## config.mk

```make
export PLATFORM = ihp-sg13g2
export DESIGN_NAME = booth_r4_seq_multiplier_flat
export DESIGN_NICKNAME = d
export VERILOG_FILES = /design/src/rtl/booth_r4_seq_multiplier_if.sv /design/src/rtl/booth_r4_seq_multiplier.sv /design/src/flat_wrapper.sv
export SDC_FILE = /design/constraint.sdc
export NUM_CORES = 1
export LEC_CHECK = 0
export ABC_CLOCK_PERIOD_IN_PS = 9640
export BUFFER_PORTS_ARGS = -buffer_cell sg13g2_buf_2
export CAP_MARGIN = 0
export CORE_ASPECT_RATIO = 0.9
export CORE_MARGIN = 20
export CORE_UTILIZATION = 65
export CTS_BUF_LIST = sg13g2_buf_4 sg13g2_buf_8 sg13g2_buf_16
export DETAILED_ROUTE_END_ITERATION = 10
export MAX_ROUTING_LAYER = Metal4
export PLACE_DENSITY = 0.87
export SYNTH_ARGS = -nofsm -noshare
export SYNTH_HDL_FRONTEND = slang
export SYNTH_SLANG_ARGS = --single-unit
```

## constraint.sdc

```tcl
create_clock -name i_clk -period 9.64 [get_ports i_clk]
set_clock_uncertainty 0.1 [all_clocks]
set_input_delay 1.928 -clock i_clk [delete_from_list [all_inputs] [get_ports i_clk]]
set_output_delay 1.928 -clock i_clk [all_outputs]
set_load 0.005 [all_outputs]
```

## src/rtl/booth_r4_seq_multiplier_if.sv

```systemverilog
// ----------------------------------------------------------------------------
// booth_r4_seq_multiplier_if
// Handshake and operand bundle for the sequential radix-4 Booth multiplier.
//
// Signals:
//   start        request to start a multiply (control unit -> multiplier)
//   signed_mode  1 = two's-complement operands, 0 = unsigned
//   multiplicand operand M, WIDTH bits
//   multiplier   operand Q, WIDTH bits
//   busy         operation in progress (multiplier -> control unit)
//   done         one-cycle pulse when the result becomes valid
//   product_lo   low half of the 2*WIDTH product
//   product_hi   high half of the 2*WIDTH product
//   overflow     product does not fit in WIDTH bits
//
// Modports:
//   master  control-unit side (drives operands and start)
//   slave   multiplier side (drives status and result)
// ----------------------------------------------------------------------------
interface booth_r4_seq_multiplier_if #(
    parameter int unsigned WIDTH = 32
);
    logic             start;
    logic             signed_mode;
    logic [WIDTH-1:0] multiplicand;
    logic [WIDTH-1:0] multiplier;
    logic             busy;
    logic             done;
    logic [WIDTH-1:0] product_lo;
    logic [WIDTH-1:0] product_hi;
    logic             overflow;

    modport master (
        output start,
        output signed_mode,
        output multiplicand,
        output multiplier,
        input  busy,
        input  done,
        input  product_lo,
        input  product_hi,
        input  overflow
    );

    modport slave (
        input  start,
        input  signed_mode,
        input  multiplicand,
        input  multiplier,
        output busy,
        output done,
        output product_lo,
        output product_hi,
        output overflow
    );
endinterface

```

## src/rtl/booth_r4_seq_multiplier.sv

```systemverilog
// ----------------------------------------------------------------------------
// booth_r4_seq_multiplier
// Sequential radix-4 Booth multiplier. Retires two multiplier bits per clock,
// supports signed and unsigned operands, and holds its registered result
// (with an overflow flag) until the next accepted start.
//
// Ports:
//   i_clk   clock, all state changes on the rising edge
//   i_clr   synchronous active-low reset
//   io_bus  slave side of booth_r4_seq_multiplier_if
//           (start/signed_mode/multiplicand/multiplier in,
//            busy/done/product_lo/product_hi/overflow out)
//
// Timing: start sampled at edge t -> busy in cycles t+1..t+ITER,
//         done pulse with valid result in cycle t+ITER+1.
// ----------------------------------------------------------------------------
module booth_r4_seq_multiplier #(
    parameter int unsigned WIDTH = 32
) (
    input logic                            i_clk,
    input logic                            i_clr,
    booth_r4_seq_multiplier_if.slave       io_bus
);
    localparam int unsigned ITER = WIDTH / 2 + 1;
    localparam int unsigned EXTW = WIDTH + 2;     // extended operand width
    localparam int unsigned ACCW = WIDTH + 4;     // accumulator width, holds +/-2M
    localparam int unsigned CW   = $clog2(ITER + 1);

    typedef enum logic [1:0] {
        StIdle,
        StRun,
        StDone
    } state_e;

    state_e           r_state;
    logic [CW-1:0]    r_cnt;
    logic [EXTW-1:0]  r_m;
    logic [EXTW-1:0]  r_q;
    logic             r_qprev;
    logic [ACCW-1:0]  r_acc;
    logic             r_signed;
    logic             r_busy;
    logic             r_done;
    logic [WIDTH-1:0] r_lo;
    logic [WIDTH-1:0] r_hi;
    logic             r_ovf;

    logic [2:0]         w_triple;
    logic [ACCW-1:0]    w_m_ext;
    logic [ACCW-1:0]    w_addend;
    logic [ACCW-1:0]    w_sum;
    logic [ACCW-1:0]    w_acc_next;
    logic [EXTW-1:0]    w_q_next;
    logic [2*WIDTH-1:0] w_prod;
    logic [WIDTH-1:0]   w_prod_hi;
    logic [WIDTH-1:0]   w_prod_lo;
    logic               w_ovf;
    logic [EXTW-1:0]    w_m_load;
    logic [EXTW-1:0]    w_q_load;

    // Operand extension applied at capture time.
    assign w_m_load = io_bus.signed_mode
                    ? {{2{io_bus.multiplicand[WIDTH-1]}}, io_bus.multiplicand}
                    : {2'b00, io_bus.multiplicand};
    assign w_q_load = io_bus.signed_mode
                    ? {{2{io_bus.multiplier[WIDTH-1]}}, io_bus.multiplier}
                    : {2'b00, io_bus.multiplier};

    // Booth recoding of {Q[1], Q[0], q_prev}.
    assign w_triple = {r_q[1:0], r_qprev};
    assign w_m_ext  = {{2{r_m[EXTW-1]}}, r_m};

    always_comb begin
        w_addend = '0;
        case (w_triple)
            3'b001, 3'b010: w_addend = w_m_ext;
            3'b011:         w_addend = w_m_ext << 1;
            3'b100:         w_addend = -(w_m_ext << 1);
            3'b101, 3'b110: w_addend = -w_m_ext;
            default:        w_addend = '0;
        endcase
    end

    assign w_sum = r_acc + w_addend;

    // Arithmetic shift right by 2 of {acc, Q, q_prev}; q_prev becomes old Q[1].
    assign w_acc_next = {{2{w_sum[ACCW-1]}}, w_sum[ACCW-1:2]};
    assign w_q_next   = {w_sum[1:0], r_q[EXTW-1:2]};

    // After the last step Q holds the low WIDTH+2 product bits and the
    // accumulator the rest, sign-extended; keep the low 2*WIDTH bits.
    assign w_prod    = {w_acc_next[WIDTH-3:0], w_q_next};
    assign w_prod_hi = w_prod[2*WIDTH-1:WIDTH];
    assign w_prod_lo = w_prod[WIDTH-1:0];
    assign w_ovf     = r_signed ? (w_prod_hi != {WIDTH{w_prod_lo[WIDTH-1]}})
                                : (w_prod_hi != '0);

    always_ff @(posedge i_clk) begin
        if (!i_clr) begin
            r_state  <= StIdle;
            r_cnt    <= '0;
            r_m      <= '0;
            r_q      <= '0;
            r_qprev  <= 1'b0;
            r_acc    <= '0;
            r_signed <= 1'b0;
            r_busy   <= 1'b0;
            r_done   <= 1'b0;
            r_lo     <= '0;
            r_hi     <= '0;
            r_ovf    <= 1'b0;
        end else begin
            case (r_state)
                StIdle, StDone: begin
                    r_done <= 1'b0;
                    if (io_bus.start) begin
                        r_m      <= w_m_load;
                        r_q      <= w_q_load;
                        r_qprev  <= 1'b0;
                        r_acc    <= '0;
                        r_signed <= io_bus.signed_mode;
                        r_cnt    <= CW'(ITER);
                        r_busy   <= 1'b1;
                        r_state  <= StRun;
                    end else begin
                        r_state  <= StIdle;
                    end
                end
                StRun: begin
                    r_acc   <= w_acc_next;
                    r_q     <= w_q_next;
                    r_qprev <= r_q[1];
                    r_cnt   <= r_cnt - CW'(1);
                    if (r_cnt == CW'(1)) begin
                        r_hi    <= w_prod_hi;
                        r_lo    <= w_prod_lo;
                        r_ovf   <= w_ovf;
                        r_busy  <= 1'b0;
                        r_done  <= 1'b1;
                        r_state <= StDone;
                    end
                end
                default: begin
                    r_state <= StIdle;
                    r_busy  <= 1'b0;
                    r_done  <= 1'b0;
                end
            endcase
        end
    end

    assign io_bus.busy       = r_busy;
    assign io_bus.done       = r_done;
    assign io_bus.product_lo = r_lo;
    assign io_bus.product_hi = r_hi;
    assign io_bus.overflow   = r_ovf;

endmodule
```

## src/flat_wrapper.sv

```systemverilog
// flat-port wrapper written by rule: the top's interface ports become plain ports
module booth_r4_seq_multiplier_flat 
#(
    parameter int unsigned WIDTH = 32
)
  (i_clk, i_clr, io_bus_start, io_bus_signed_mode, io_bus_multiplicand, io_bus_multiplier, io_bus_busy, io_bus_done, io_bus_product_lo, io_bus_product_hi, io_bus_overflow);
  booth_r4_seq_multiplier_if #(.WIDTH(WIDTH)) io_bus_i ();
  input logic i_clk;
  input logic i_clr;
  input wire logic [$bits(io_bus_i.start)-1:0] io_bus_start;
  input wire logic [$bits(io_bus_i.signed_mode)-1:0] io_bus_signed_mode;
  input wire logic [$bits(io_bus_i.multiplicand)-1:0] io_bus_multiplicand;
  input wire logic [$bits(io_bus_i.multiplier)-1:0] io_bus_multiplier;
  output wire logic [$bits(io_bus_i.busy)-1:0] io_bus_busy;
  output wire logic [$bits(io_bus_i.done)-1:0] io_bus_done;
  output wire logic [$bits(io_bus_i.product_lo)-1:0] io_bus_product_lo;
  output wire logic [$bits(io_bus_i.product_hi)-1:0] io_bus_product_hi;
  output wire logic [$bits(io_bus_i.overflow)-1:0] io_bus_overflow;
  assign io_bus_i.start = io_bus_start;
  assign io_bus_i.signed_mode = io_bus_signed_mode;
  assign io_bus_i.multiplicand = io_bus_multiplicand;
  assign io_bus_i.multiplier = io_bus_multiplier;
  assign io_bus_busy = io_bus_i.busy;
  assign io_bus_done = io_bus_i.done;
  assign io_bus_product_lo = io_bus_i.product_lo;
  assign io_bus_product_hi = io_bus_i.product_hi;
  assign io_bus_overflow = io_bus_i.overflow;
  booth_r4_seq_multiplier #(.WIDTH(WIDTH)) u_core (.i_clk(i_clk), .i_clr(i_clr), .io_bus(io_bus_i));
endmodule
```

## ihp-sg13g2_excerpts/config.mk

```make
# From ihp-sg13g2/config.mk (excerpt)
# A value set with ?= is a default, which the design's own settings replace.
export DONT_USE_CELLS += \
sg13g2_lgcp_1 \
sg13g2_sighold \
sg13g2_slgcp_1 \
sg13g2_dfrbp_2
export IO_PLACER_V ?= Metal2
export IO_PLACER_H ?= Metal3
export MIN_ROUTING_LAYER    ?= Metal2
export MAX_ROUTING_LAYER    ?= Metal5
```

## ihp-sg13g2_excerpts/tech.lef

```lef
# From ihp-sg13g2/lef/sg13g2_tech.lef (excerpt)
LAYER Metal1
  TYPE ROUTING ;
  DIRECTION HORIZONTAL ;
  PITCH 0.42 ;
  WIDTH 0.16 ;
END Metal1
LAYER Metal2
  TYPE ROUTING ;
  DIRECTION VERTICAL ;
  PITCH 0.48 ;
  WIDTH 0.20 ;
END Metal2
LAYER Metal3
  TYPE ROUTING ;
  DIRECTION HORIZONTAL ;
  PITCH 0.42 ;
  WIDTH 0.20 ;
END Metal3
LAYER Metal4
  TYPE ROUTING ;
  DIRECTION VERTICAL ;
  PITCH 0.48 ;
  WIDTH 0.20 ;
END Metal4
LAYER Metal5
  TYPE ROUTING ;
  DIRECTION HORIZONTAL ;
  PITCH 0.42 ;
  WIDTH 0.20 ;
END Metal5
# From ihp-sg13g2/lef/sg13g2_stdcell.lef (excerpt)
SITE CoreSite
  CLASS CORE ;
  SIZE 0.48 BY 3.78 ;
END CoreSite
```

## ihp-sg13g2_excerpts/setRC.tcl

```tcl
# From ihp-sg13g2/setRC.tcl (excerpt)
# Resistance in kohm and capacitance in pF, per um of wire. Final timing uses extracted values instead.
set_layer_rc -layer Metal2 -resistance 2.53519E-03 -capacitance 1.69121E-04
set_layer_rc -layer Metal3 -resistance 1.54329E-03 -capacitance 1.82832E-04
set_layer_rc -layer Metal4 -resistance 6.31424E-04 -capacitance 1.66454E-04
set_layer_rc -layer Metal5 -resistance 6.84051E-04 -capacitance 8.57431E-05
set_wire_rc -signal -resistance 2.07259E-03 -capacitance 1.73072E-04
set_wire_rc -clock -resistance 2.48603E-03 -capacitance 1.44812E-04
```

## ihp-sg13g2_excerpts/cells.lib

```liberty
/* An excerpt, not the whole library; the values are those that the flow read. It holds, for a
   selection of cell families, the type with the most instances after synthesis (run 1). It also
   covers part of the worst setup path after layout (run 1). Delay tables are given for some arcs of
   that path, cut to the rows and columns near its slews and loads. Of an arc's conditions, only
   those that set its delay on the path are kept. Further tables are examples, with their first few
   index points only. Other cells, attributes and tables are omitted. */
/* ihp-sg13g2/lib/sg13g2_stdcell_typ_1p20V_25C.lib */
library (sg13g2_stdcell_typ_1p20V_25C) {
  delay_model : table_lookup;
  capacitive_load_unit (1,pf);
  leakage_power_unit : "1pW";
  time_unit : "1ns";
  voltage_unit : "1V";
  nom_temperature : 25;
  nom_voltage : 1.2;
  operating_conditions (sg13g2_stdcell_typ_1p20V_25C) {
    process : 1;
    temperature : 25;
    voltage : 1.2;
  }
  lu_table_template (TIMING_DELAY_7x7ds1) {
    variable_1 : input_net_transition;
    variable_2 : total_output_net_capacitance;
  }
  power_lut_template (passive_POWER_7x1ds1) {
    variable_1 : input_transition_time;
  }
  cell (sg13g2_a21oi_1) {
    area : 9.072;
    cell_leakage_power : 114.477;
    pin (Y) {
      direction : "output";
      function : "!((A1*A2)+B1)";
      max_capacitance : 0.3;
    }
    pin (A1) {
      direction : "input";
      capacitance : 0.00301392;
      rise_capacitance : 0.00298592;
      fall_capacitance : 0.00304192;
    }
    pin (A2) {
      direction : "input";
      capacitance : 0.00304949;
      rise_capacitance : 0.00309582;
      fall_capacitance : 0.00300316;
    }
    pin (B1) {
      direction : "input";
      capacitance : 0.00287829;
      rise_capacitance : 0.0029488;
      fall_capacitance : 0.00280779;
    }
  }
  cell (sg13g2_a22oi_1) {
    area : 10.8486;
    pin (Y) {
      direction : "output";
      function : "!((A1*A2)+(B1*B2))";
      max_capacitance : 0.3;
      timing () {
        related_pin : "A1";
        timing_sense : negative_unate;
        timing_type : combinational;
        when : "(A2 * B1)";
        cell_rise (TIMING_DELAY_7x7ds1) {
          index_1 ("0.174, 0.3294, 0.6408");
          index_2 ("0.001, 0.0234");
          values ( \
            "0.0986505, 0.246579", \
            "0.11957, 0.295256", \
            "0.143134, 0.372397" \
          );
        }
      }
    }
    pin (A1) {
      direction : "input";
      capacitance : 0.00310361;
      rise_capacitance : 0.00308057;
      fall_capacitance : 0.00312665;
    }
    pin (A2) {
      direction : "input";
      capacitance : 0.00309569;
      rise_capacitance : 0.00314706;
      fall_capacitance : 0.00304433;
    }
    pin (B1) {
      direction : "input";
      capacitance : 0.00303787;
      rise_capacitance : 0.00317505;
      fall_capacitance : 0.0029007;
    }
    pin (B2) {
      direction : "input";
      capacitance : 0.00301539;
      rise_capacitance : 0.00307879;
      fall_capacitance : 0.002952;
    }
  }
  cell (sg13g2_and4_2) {
    area : 16.3296;
    pin (X) {
      direction : "output";
      function : "(A*B*C*D)";
      max_capacitance : 0.6;
      timing () {
        related_pin : "B";
        timing_sense : positive_unate;
        timing_type : combinational;
        cell_fall (TIMING_DELAY_7x7ds1) {
          index_1 ("0.0186, 0.0966, 0.174");
          index_2 ("0.001, 0.0468");
          values ( \
            "0.081198, 0.147573", \
            "0.121714, 0.188887", \
            "0.150773, 0.220073" \
          );
        }
      }
    }
    pin (A) {
      direction : "input";
      capacitance : 0.00237367;
      rise_capacitance : 0.00236495;
      fall_capacitance : 0.0023824;
    }
    pin (B) {
      direction : "input";
      capacitance : 0.00249258;
      rise_capacitance : 0.00253172;
      fall_capacitance : 0.00245345;
    }
    pin (C) {
      direction : "input";
      capacitance : 0.00249039;
      rise_capacitance : 0.00253879;
      fall_capacitance : 0.00244199;
    }
    pin (D) {
      direction : "input";
      capacitance : 0.0024971;
      rise_capacitance : 0.00255491;
      fall_capacitance : 0.00243929;
    }
  }
  cell (sg13g2_buf_1) {
    area : 7.2576;
    pin (X) {
      direction : "output";
      function : "A";
      max_capacitance : 0.3;
      timing () {
        related_pin : "A";
        timing_sense : positive_unate;
        timing_type : combinational;
        cell_rise (TIMING_DELAY_7x7ds1) {
          index_1 ("0.0966, 0.174, 0.3294");
          index_2 ("0.0234, 0.039, 0.0648");
          values ( \
            "0.149228, 0.192875, 0.26469", \
            "0.170779, 0.214343, 0.286279", \
            "0.202704, 0.246186, 0.317797" \
          );
        }
      }
    }
    pin (A) {
      direction : "input";
      capacitance : 0.00226339;
      rise_capacitance : 0.00229273;
      fall_capacitance : 0.00223405;
    }
  }
  cell (sg13g2_dfrbpq_1) {
    area : 48.9888;
    cell_leakage_power : 510.516;
    pin (Q) {
      direction : "output";
      function : "IQ";
      max_capacitance : 0.3;
    }
    pin (CLK) {
      direction : "input";
      capacitance : 0.00276968;
      rise_capacitance : 0.00296935;
      fall_capacitance : 0.00253673;
      internal_power () {
        rise_power (passive_POWER_7x1ds1) {
          index_1 ("0.0186, 0.0966");
          values ( \
            "0.0110468, 0.0106605" \
          );
        }
      }
    }
    pin (D) {
      direction : "input";
      capacitance : 0.00141962;
      rise_capacitance : 0.00140953;
      fall_capacitance : 0.00142972;
    }
    pin (RESET_B) {
      direction : "input";
      capacitance : 0.00508666;
      rise_capacitance : 0.00509659;
      fall_capacitance : 0.00507838;
    }
    ff (IQ,IQN) {
      clear : "RESET_B'";
      clocked_on : "CLK";
      next_state : "D";
    }
  }
  cell (sg13g2_nand2_1) {
    area : 7.2576;
    cell_leakage_power : 81.2456;
    pin (Y) {
      direction : "output";
      function : "!(A*B)";
      max_capacitance : 0.3;
      timing () {
        related_pin : "A";
        timing_sense : negative_unate;
        timing_type : combinational;
        cell_rise (TIMING_DELAY_7x7ds1) {
          index_1 ("0.0966, 0.174");
          index_2 ("0.001, 0.0234");
          values ( \
            "0.0437056, 0.129513", \
            "0.0541793, 0.163308" \
          );
        }
      }
    }
    pin (A) {
      direction : "input";
      capacitance : 0.00288593;
      rise_capacitance : 0.00292764;
      fall_capacitance : 0.00284422;
    }
    pin (B) {
      direction : "input";
      capacitance : 0.00297812;
      rise_capacitance : 0.00309603;
      fall_capacitance : 0.0028602;
    }
  }
  cell (sg13g2_nor4_1) {
    area : 10.8864;
    pin (Y) {
      direction : "output";
      function : "!(A+B+C+D)";
      max_capacitance : 0.3;
      timing () {
        related_pin : "C";
        timing_sense : negative_unate;
        timing_type : combinational;
        cell_rise (TIMING_DELAY_7x7ds1) {
          index_1 ("0.0186, 0.0966, 0.174");
          index_2 ("0.001, 0.0234");
          values ( \
            "0.0976314, 0.364548", \
            "0.121566, 0.390387", \
            "0.138547, 0.414868" \
          );
        }
      }
    }
    pin (A) {
      direction : "input";
      capacitance : 0.00298675;
      rise_capacitance : 0.0029524;
      fall_capacitance : 0.00302109;
    }
    pin (B) {
      direction : "input";
      capacitance : 0.003003;
      rise_capacitance : 0.00299387;
      fall_capacitance : 0.00301212;
    }
    pin (C) {
      direction : "input";
      capacitance : 0.00297233;
      rise_capacitance : 0.00298617;
      fall_capacitance : 0.00295848;
    }
    pin (D) {
      direction : "input";
      capacitance : 0.00283259;
      rise_capacitance : 0.00292446;
      fall_capacitance : 0.00274073;
    }
  }
  cell (sg13g2_o21ai_1) {
    area : 9.072;
    cell_leakage_power : 126.64;
    pin (Y) {
      direction : "output";
      function : "!((A1+A2)*B1)";
      max_capacitance : 0.3;
      timing () {
        related_pin : "A2";
        timing_sense : negative_unate;
        timing_type : combinational;
        cell_fall (TIMING_DELAY_7x7ds1) {
          index_1 ("0.0186, 0.0966");
          index_2 ("0.001, 0.0234, 0.039");
          values ( \
            "0.0393224, 0.133673, 0.19786", \
            "0.0625656, 0.168741, 0.233757" \
          );
        }
      }
    }
    pin (A1) {
      direction : "input";
      capacitance : 0.00337155;
      rise_capacitance : 0.00346418;
      fall_capacitance : 0.00327892;
    }
    pin (A2) {
      direction : "input";
      capacitance : 0.0033406;
      rise_capacitance : 0.00352754;
      fall_capacitance : 0.00315366;
    }
    pin (B1) {
      direction : "input";
      capacitance : 0.00320963;
      rise_capacitance : 0.00329962;
      fall_capacitance : 0.00311964;
    }
  }
  cell (sg13g2_xor2_1) {
    area : 14.5152;
    pin (X) {
      direction : "output";
      function : "(A^B)";
      max_capacitance : 0.3;
      timing () {
        related_pin : "B";
        timing_sense : positive_unate;
        timing_type : combinational;
        when : "!A";
        cell_rise (TIMING_DELAY_7x7ds1) {
          index_1 ("0.174, 0.3294");
          index_2 ("0.0234, 0.039");
          values ( \
            "0.258204, 0.347816", \
            "0.289961, 0.379787" \
          );
        }
      }
    }
    pin (A) {
      direction : "input";
      capacitance : 0.00574527;
      rise_capacitance : 0.00581365;
      fall_capacitance : 0.00567688;
    }
    pin (B) {
      direction : "input";
      capacitance : 0.00513561;
      rise_capacitance : 0.00521677;
      fall_capacitance : 0.00505445;
    }
  }
}
```

The excerpt's cells in the synthesized netlist (run 1)
{"cell_type": "nand2_1", "n": 284, "total_area_um2": 2061.2}
{"cell_type": "a21oi_1", "n": 192, "total_area_um2": 1741.8}
{"cell_type": "dfrbpq_1", "n": 176, "total_area_um2": 8622.0}
{"cell_type": "o21ai_1", "n": 160, "total_area_um2": 1451.5}
{"cell_type": "buf_1", "n": 134, "total_area_um2": 972.5}
{"cell_type": "a22oi_1", "n": 29, "total_area_um2": 314.6}
{"cell_type": "nor4_1", "n": 19, "total_area_um2": 206.8}
{"cell_type": "xor2_1", "n": 15, "total_area_um2": 217.7}
{"cell_type": "and4_2", "n": 1, "total_area_um2": 16.3}
{"cell_type": "types not in the excerpt (32)", "n": 809, "total_area_um2": 9217.2}
{"cell_type": "all cells", "n": 1819, "total_area_um2": 24821.7}

Cell delays on the worst setup path of the routed design (run 1)
Extracted parasitics: loads include the wires, and delays are computed at the effective capacitance, not at the whole load.
{"block": "layout_path_start", "path_kind": "reg-to-reg", "launch_clock_arrival_ns": 0.3769}
{"cell_type": "dfrbpq_1", "pins": "CLK to Q", "edges": "rise to rise", "wire_delay_in_ns": 0.0000, "input_transition_ns": 0.0284, "load_pF": 0.0501, "cell_delay_ns": 0.3002, "t_out_ns": 0.6771}
{"cell_type": "buf_1", "pins": "A to X", "edges": "rise to rise", "wire_delay_in_ns": 0.0004, "input_transition_ns": 0.2075, "load_pF": 0.0382, "cell_delay_ns": 0.2187, "t_out_ns": 0.8962}
{"cell_type": "buf_1", "pins": "A to X", "edges": "rise to rise", "wire_delay_in_ns": 0.0002, "input_transition_ns": 0.1613, "load_pF": 0.0395, "cell_delay_ns": 0.2118, "t_out_ns": 1.1083}
{"cell_type": "buf_1", "pins": "A to X", "edges": "rise to rise", "wire_delay_in_ns": 0.0004, "input_transition_ns": 0.1664, "load_pF": 0.0310, "cell_delay_ns": 0.1897, "t_out_ns": 1.2984}
{"cell_type": "nand2b_1", "pins": "A_N to Y", "edges": "rise to rise", "wire_delay_in_ns": 0.0003, "input_transition_ns": 0.1326, "load_pF": 0.0079, "cell_delay_ns": 0.1157, "t_out_ns": 1.4144}
{"cell_type": "a21oi_1", "pins": "B1 to Y", "edges": "rise to fall", "wire_delay_in_ns": 0.0001, "input_transition_ns": 0.0611, "load_pF": 0.0039, "cell_delay_ns": 0.0426, "t_out_ns": 1.4571}
{"cell_type": "nor4_1", "pins": "C to Y", "edges": "fall to rise", "wire_delay_in_ns": 0.0000, "input_transition_ns": 0.0662, "load_pF": 0.0172, "cell_delay_ns": 0.3066, "t_out_ns": 1.7637}
{"cell_type": "nor3_1", "pins": "B to Y", "edges": "rise to fall", "wire_delay_in_ns": 0.0003, "input_transition_ns": 0.3352, "load_pF": 0.0169, "cell_delay_ns": 0.1782, "t_out_ns": 1.9421}
{"cell_type": "nor3_1", "pins": "B to Y", "edges": "fall to rise", "wire_delay_in_ns": 0.0004, "input_transition_ns": 0.1262, "load_pF": 0.0065, "cell_delay_ns": 0.1534, "t_out_ns": 2.0958}
{"cell_type": "o21ai_1", "pins": "B1 to Y", "edges": "rise to fall", "wire_delay_in_ns": 0.0001, "input_transition_ns": 0.1402, "load_pF": 0.0079, "cell_delay_ns": 0.0963, "t_out_ns": 2.1922}
{"cell_type": "and4_2", "pins": "B to X", "edges": "fall to fall", "wire_delay_in_ns": 0.0000, "input_transition_ns": 0.0924, "load_pF": 0.0257, "cell_delay_ns": 0.1553, "t_out_ns": 2.3476}
{"cell_type": "a221oi_1", "pins": "B2 to Y", "edges": "fall to rise", "wire_delay_in_ns": 0.0007, "input_transition_ns": 0.0566, "load_pF": 0.0323, "cell_delay_ns": 0.3999, "t_out_ns": 2.7482}
{"cell_type": "o21ai_1", "pins": "B1 to Y", "edges": "rise to fall", "wire_delay_in_ns": 0.0005, "input_transition_ns": 0.4526, "load_pF": 0.0188, "cell_delay_ns": 0.2397, "t_out_ns": 2.9884}
{"cell_type": "a22oi_1", "pins": "A1 to Y", "edges": "fall to rise", "wire_delay_in_ns": 0.0003, "input_transition_ns": 0.2063, "load_pF": 0.0184, "cell_delay_ns": 0.2222, "t_out_ns": 3.2109}
{"cell_type": "nor4_1", "pins": "B to Y", "edges": "rise to fall", "wire_delay_in_ns": 0.0004, "input_transition_ns": 0.1911, "load_pF": 0.0146, "cell_delay_ns": 0.1390, "t_out_ns": 3.3504}
{"cell_type": "nor3_1", "pins": "A to Y", "edges": "fall to rise", "wire_delay_in_ns": 0.0001, "input_transition_ns": 0.0930, "load_pF": 0.0138, "cell_delay_ns": 0.2161, "t_out_ns": 3.5665}
{"cell_type": "xor2_1", "pins": "B to X", "edges": "rise to rise", "wire_delay_in_ns": 0.0001, "input_transition_ns": 0.2057, "load_pF": 0.0276, "cell_delay_ns": 0.2887, "t_out_ns": 3.8552}
{"cell_type": "nand4_1", "pins": "B to Y", "edges": "rise to fall", "wire_delay_in_ns": 0.0005, "input_transition_ns": 0.2498, "load_pF": 0.0045, "cell_delay_ns": 0.1617, "t_out_ns": 4.0175}
{"cell_type": "nor4_1", "pins": "C to Y", "edges": "fall to rise", "wire_delay_in_ns": 0.0000, "input_transition_ns": 0.1278, "load_pF": 0.0170, "cell_delay_ns": 0.3222, "t_out_ns": 4.3398}
{"cell_type": "nand4_1", "pins": "D to Y", "edges": "rise to fall", "wire_delay_in_ns": 0.0005, "input_transition_ns": 0.3332, "load_pF": 0.0047, "cell_delay_ns": 0.1859, "t_out_ns": 4.5262}
{"cell_type": "nand2_1", "pins": "A to Y", "edges": "fall to rise", "wire_delay_in_ns": 0.0001, "input_transition_ns": 0.1207, "load_pF": 0.0062, "cell_delay_ns": 0.0684, "t_out_ns": 4.5947}
{"cell_type": "o21ai_1", "pins": "A2 to Y", "edges": "rise to fall", "wire_delay_in_ns": 0.0000, "input_transition_ns": 0.0525, "load_pF": 0.0029, "cell_delay_ns": 0.0580, "t_out_ns": 4.6527}
{"block": "layout_capture", "t_arrival_ns": 4.6527, "required_ns": 9.7868, "path_slack_ns": 5.1341}

==> flow_summary.toml, run 1 <==
[outcome]
status = "finished, violations left"
violations = "max-fanout violations"

[sta]
fin_crit_ps = 4510
fmax_ghz = 0.222
worstMarginPinSlew_ps = 716
setup_viol = 0
maxSlewHeadroom_pct = 71.5
min_period_over_period_pct = 46.7
hold_violations = 0
rsz0062_at_grt = "no"
drv_fanout = 1
slew_violations = 0
fin_tns_setup_ps = 0

[cts]
cts_resized = 0
cts_buffer_depth = 3
cts_tree = "done"
clk_pin_slew_ps = 30
cts_sinks = 176
cts_root_buf = "buf_8"
clock_latency_ps = 380
cts_setup_buffers = 0
cts-buffers-inserted = 49
ctsHoldBuffers = 0
htree_levels = 5

[worst_setup_path]
arrival_ps = 4650
critPathLaunchType = "register"
end_kind = "register"
cp_max_fo = 8
required_ps = 9790
critical_path_class = "reg2reg"

[power_and_ir_drop]
p_leak_nw = 776
power_density_nw_per_um2 = 76.0
peakVddDrop_uv = 2160

[global_route]
grt_pass1_wl_mm = 88.5
track_usage_pct = 18.2
antenna_found_initial = 0
grt-ovfl-total = 0
grt_max_degree = 17
grt_pass1_vias = 13300

[logic_synthesis]
synth_ff_type = "dfrbpq_1"
yosysSeqAreaShare_pct = 34.7
yosys_register_bits = 176
ys_warn_count = 1
avgSynthCellArea_um2 = 13.6
netlist_area_um2 = 24800
synth_cell_type_count = 41
syn-instance-count = 1819

[routing]
routed-wl-metal4_mm = 4.27
route.detailed.drc = 0
wirelength_mm = 56.3
vias = 13900
wl_per_cell_um = 26.5
detail-route-antenna-nets = 0
dr.pass1.iters = 5
via_per_inst = 6.55
drt-metal2-wl_mm = 28.7
drt_iter0_markers = 1024
wl_metal3_mm = 23.3

[layout]
fin_cells = 2124
n_fill_cell = 1708
multiInputGateArea_um2 = 13300
finalNetCount = 2178
syn2layout_area_growth_pct = 10.7
seq_area_um2 = 8620
drive_above_1_share_pct = 10.4
diodes = 0

[die]
initial_core_util_pct = 66.6
core-area_um2 = 37300
tap_cells = 0
rows = 48
die_w_um = 246
pin_count = 135
dieArea_um2 = 55400
die_h_um = 225

[placement]
portBuffers = 134
gp_congestion = 0.666
dp_hpwl_mm = 43.5
dp_cells = 2059

[hold_path]
hold_path.class = "reg2reg"

[run]
drv_cap = 0
==> worst paths after layout <==
path	end	depth (start not counted)	slack, ps	startpoint
setup / recovery	u_core.io_bus.overflow	21	5130	u_core.r_q[0]
hold / removal	u_core.io_bus.product_hi[10]	2	180	u_core.io_bus.product_hi[10]
setup reg to reg	u_core.io_bus.overflow	21	5130	u_core.r_q[0]
hold reg to reg	u_core.io_bus.product_hi[10]	2	180	u_core.io_bus.product_hi[10]
==> critical path, stage by stage (launching register included) <==
cell	delay, ps
dfrbpq_1	300
buf_1	220
buf_1	210
buf_1	190
nand2b_1	120
a21oi_1	40
nor4_1	310
nor3_1	180
nor3_1	150
o21ai_1	100
and4_2	160
a221oi_1	400
o21ai_1	240
a22oi_1	220
nor4_1	140
nor3_1	220
xor2_1	290
nand4_1	160
nor4_1	320
nand4_1	190
nand2_1	70
o21ai_1	60
==> cells in the final DEF, fill, tap and decap left out, types with 6 or more instances in the layout <==
cell,count
a21o_1,29
a21oi_1,192
a221oi_1,44
a22oi_1,29
and2_1,76
and3_1,10
and4_1,15
buf_1,162
buf_16,16
buf_2,134
buf_8,33
dfrbpq_1,176
inv_1,74
mux2_1,43
nand2_1,284
nand2b_1,28
nand3_1,42
nand3b_1,11
nand4_1,31
nor2_1,124
nor2_2,6
nor2b_1,25
nor3_1,54
nor3_2,6
nor4_1,19
nor4_2,16
o21ai_1,160
or2_1,17
or3_1,9
or4_1,10
tiehi,176
xnor2_1,49
xor2_1,15
==> metrics by stage <==
step           util [%]  hold WS [ps]  power, W  setup slack, ps  area (um^2)
2_1_floorplan         -           163   0.00128             6380        26100
3_3_place_gp       69.5           173   0.00132             5550        25900
3_5_place_dp       69.5           176   0.00133             5360        25900
4_1_cts            73.7           185   0.00208             5290        27500
5_1_grt            73.7           201   0.00215             4890        27500
6_report           73.7           184   0.00209             5130        27500
==> cell usage after synthesis, types with 16 or more instances <==
cell type / count / area share (%)
nand2_1: 284 / 8.3
a21oi_1: 192 / 7.0
dfrbpq_1: 176 / 35
o21ai_1: 160 / 5.8
buf_1: 134 / 3.9
nor2_1: 124 / 3.6
and2_1: 76 / 2.8
inv_1: 58 / 1.3
nor3_1: 54 / 2.0
xnor2_1: 49 / 2.9
a221oi_1: 44 / 2.6
mux2_1: 43 / 3.1
nand3_1: 42 / 1.5
buf_4: 40 / 2.3
nand4_1: 31 / 1.4
a21o_1: 29 / 1.5
a22oi_1: 29 / 1.3
buf_2: 29 / 1.1
nand2b_1: 28 / 1.0
nor2b_1: 25 / 0.91
buf_8: 23 / 2.2
nor4_1: 19 / 0.83
or2_1: 17 / 0.62
nor4_2: 16 / 1.4
==> kinds of logic after synthesis <==
| group | Yosys count | synth area share (%) |
|---|---|---|
| other | 1 | 0.0292 |
| XOR/XNOR | 64 | 3.74 |
| flip-flops | 176 | 34.7 |
| AND/OR/NAND/NOR | 788 | 28.3 |
| buffers and inverters | 291 | 11.7 |
| multiplexers | 43 | 3.14 |
| AO/OA/AOI/OAI | 456 | 18.3 |
==> state kept, by name (all words and copies together), names as in the netlist <==
name and cells:
u_core.r_acc 33, u_core.r_state 2, u_core.io_bus.done 1, u_core.io_bus.busy 1, u_core.r_q 34, u_core.io_bus.product_hi 32
u_core.r_qprev 1, u_core.r_m 33, u_core.io_bus.product_lo 32, u_core.io_bus.overflow 1, u_core.r_signed 1, u_core.r_cnt 5
==> cell type report <==
class,count,share of cell area (%)
sequential,176,31.4
timing repair buffer,296,8.70
clock inverter,16,0.317
clock buffer,49,5.47
multi-input combinational,1351,48.3
inverter,60,1.20
tie,176,4.65
==> layer usage <==
metal | vias up | track usage (%) | part of all wire (%)
Metal1 | 6751 | - | -
Metal2 | 6379 | 34.8 | 51
Metal3 | 792 | 19.3 | 41
Metal4 | 0 | 0.371 | 7.6
Metal5 | - | - | 0
==> report_power, final <==
| group | switching, W | internal [W] |
|---|---|---|
| combinational | 0.000189 | 0.0000981 |
| sequential | 0.0000193 | 0.00103 |
| clock | 0.000257 | 0.000498 |
(Power assumes the default switching activity.)
==> run 2, diff against run 1 <==
--- a/config.mk
+++ b/config.mk
@@ -5,16 +5,16 @@
 export SDC_FILE = /design/constraint.sdc
 export NUM_CORES = 1
 export LEC_CHECK = 0
-export ABC_CLOCK_PERIOD_IN_PS = 9640
+export ABC_CLOCK_PERIOD_IN_PS = 4310
 export BUFFER_PORTS_ARGS = -buffer_cell sg13g2_buf_2
 export CAP_MARGIN = 0
 export CORE_ASPECT_RATIO = 0.9
 export CORE_MARGIN = 20
-export CORE_UTILIZATION = 65
+export CORE_UTILIZATION = 61
 export CTS_BUF_LIST = sg13g2_buf_4 sg13g2_buf_8 sg13g2_buf_16
 export DETAILED_ROUTE_END_ITERATION = 10
 export MAX_ROUTING_LAYER = Metal4
-export PLACE_DENSITY = 0.87
+export PLACE_DENSITY = 0.83
 export SYNTH_ARGS = -nofsm -noshare
 export SYNTH_HDL_FRONTEND = slang
 export SYNTH_SLANG_ARGS = --single-unit
==> constraint.sdc (replaced) <==
create_clock -name i_clk -period 4.31 [get_ports i_clk]
set_clock_uncertainty 0.1 [all_clocks]
set_input_delay 0.862 -clock i_clk [delete_from_list [all_inputs] [get_ports i_clk]]
set_output_delay 0.862 -clock i_clk [all_outputs]
set_load 0.005 [all_outputs]
==> run 2 against run 1 <==
The run still ends with max-fanout violations unresolved. Global-route usage is 1.6 points lower. Via count is 2.5% lower. Count of clock-buffer cells in the layout stayed put. Highest routed layer unchanged.
==> flow_summary.toml, run 2 (synthesis gave the netlist of run 1 again) <==
[hold_path]
hold_path.class = "reg2reg"
hold_depth = 2

[layout]
n_fill_cell = 1984
top_regs = "u_core.r_q x34, u_core.r_acc x33, u_core.r_m x33"
largest_register_ffs = 34
finalNetCount = 2193
max_flop_register = "u_core.r_q"
final_common_cell = "nand2_1"
drive_above_1_share_pct = 10.4
final_cell_mix = "284 x nand2_1, 192 x a21oi_1, 176 x buf_1, 176 x dfrbpq_1, 176 x tiehi"
diodes = 0
syn2layout_area_growth_pct = 11.3
final_util_pct = 70.3

[worst_setup_path]
arrival_ps = 4260
cp_max_fo = 8
slowest_delay_ps = 360
critical_path_class = "reg2reg"
critical_path.most_common_cell = "buf_1"
critPathLaunchType = "register"
crit_chain = "buf_1 -> buf_1 -> buf_1 -> buf_1 -> a21o_1 -> nand4_1 -> a21o_1 -> a221oi_1 -> and4_1 -> a221oi_1 -> o21ai_1 -> a22oi_1 -> nor4_1 -> nor4_2 -> o21ai_1 -> a221oi_1 -> nor4_2 -> or4_1 -> nand3b_1 -> o21ai_1"
critPathSlowestCell = "nor4_1"
reg2regPathDepth = 20
end_kind = "register"
required_ps = 4480

[sta]
min_period_over_period_pct = 95.1
fin_tns_setup_ps = 0
drv_fanout = 1
worstMarginPinSlew_ps = 679
hold_violations = 0
maxSlewHeadroom_pct = 72.9
fmax_ghz = 0.244
fin_crit_ps = 4100
setup_viol = 0
slew_violations = 0

[outcome]
violations = "max-fanout violations"
status = "finished, violations left"

[cts]
cts_sinks = 176
clock_latency_ps = 390
ctsHoldBuffers = 0
cts_tree = "done"
htree_levels = 5
cts-buffers-inserted = 49
cts_buffer_depth = 3
cts_root_buf = "buf_8"
clk_pin_slew_ps = 30

[power_and_ir_drop]
power_density_nw_per_um2 = 169
peakVddDrop_uv = 4090
p_leak_nw = 870

[global_route]
grt_max_degree = 17
antenna_found_initial = 0
grt_pass1_vias = 13100
grt_pass1_wl_mm = 85.9
track_usage_pct = 16.7
grt-ovfl-total = 0

[die]
die_w_um = 253
die_h_um = 231
pin_count = 135
tap_cells = 0
initial_core_util_pct = 63.2
rows = 49
dieArea_um2 = 58500
core-area_um2 = 39300

[run]
drv_cap = 0

[routing]
vias = 13600
wirelength_mm = 54.8
route.detailed.drc = 0
detail-route-antenna-nets = 0
drt_iter0_markers = 938
wl_per_cell_um = 25.6
dr.pass1.iters = 5
via_per_inst = 6.35

[placement]
dp_hpwl_mm = 43.0
portBuffers = 134
gp_congestion = 0.657
-- run 2: cell count changes in the layout (fill, tap and decap cells not counted), sizes merged --
cell,delta
buf,+15
-- run 2: critical path, delay by kind of cell (launching register included) --
family,cells,cell delay (ps)
AOI/OAI and AO/OA,9,1450
and+or+nand+nor,7,1500
buffers and inverters,4,690
DFF,1,230
-- run 2: path summary, 6_finish.rpt --
path,startpoint,endpoint,slack [ps]
max,u_core.r_q[1],u_core.io_bus.overflow,210
min,u_core.io_bus.product_hi[18],u_core.io_bus.product_hi[18],180
max reg2reg,u_core.r_q[1],u_core.io_bus.overflow,210
min reg2reg,u_core.io_bus.product_hi[18],u_core.io_bus.product_hi[18],180
-- run 2: per-layer routing --
layer	global-route usage, %	share of wire [%]	routed length [um]	up-vias
Metal3	18.7	43	23600	672
Metal2	30.1	49	27100	6121
Metal4	0.688	7.4	4040	0
Metal5	-	0	0	-
Metal1	-	-	-	6786
-- run 2: repair_timing --
action | in CTS | in global routing
endpoints found under the setup margin | 0 | 2
setup buffers | 0 | 5
resized for setup | 0 | 2
-- run 2: layout make-up --
class	count	area [um^2]	share of cell area, %
tie cells	176	1280	4.63
inverters	60	330	1.20
multi-input cells	1351	13300	48.1
clock inverters	16	87.1	0.315
clock buffers	49	1500	5.45
repair buffers	311	2500	9.06
flip-flops and latches	176	8620	31.2
-- run 2: power by group --
part	switching, W	internal [W]
clock network	0.000577	0.00111
registers	0.0000420	0.00229
logic	0.000418	0.000222
-- run 2: metrics by stage --
step           area (um^2)  setup WS [ps]  power (W)  instances  hold slack (ps)
6_report             27600            213    0.00467       2139              183
5_1_grt              27600          -27.5    0.00483       2139              203
4_1_cts              27600            298    0.00466       2134              187
3_5_place_dp         26000            302    0.00297       2069              178
3_3_place_gp         26000            402    0.00295       2069              173
2_1_floorplan        26100           1050    0.00287       1994              163
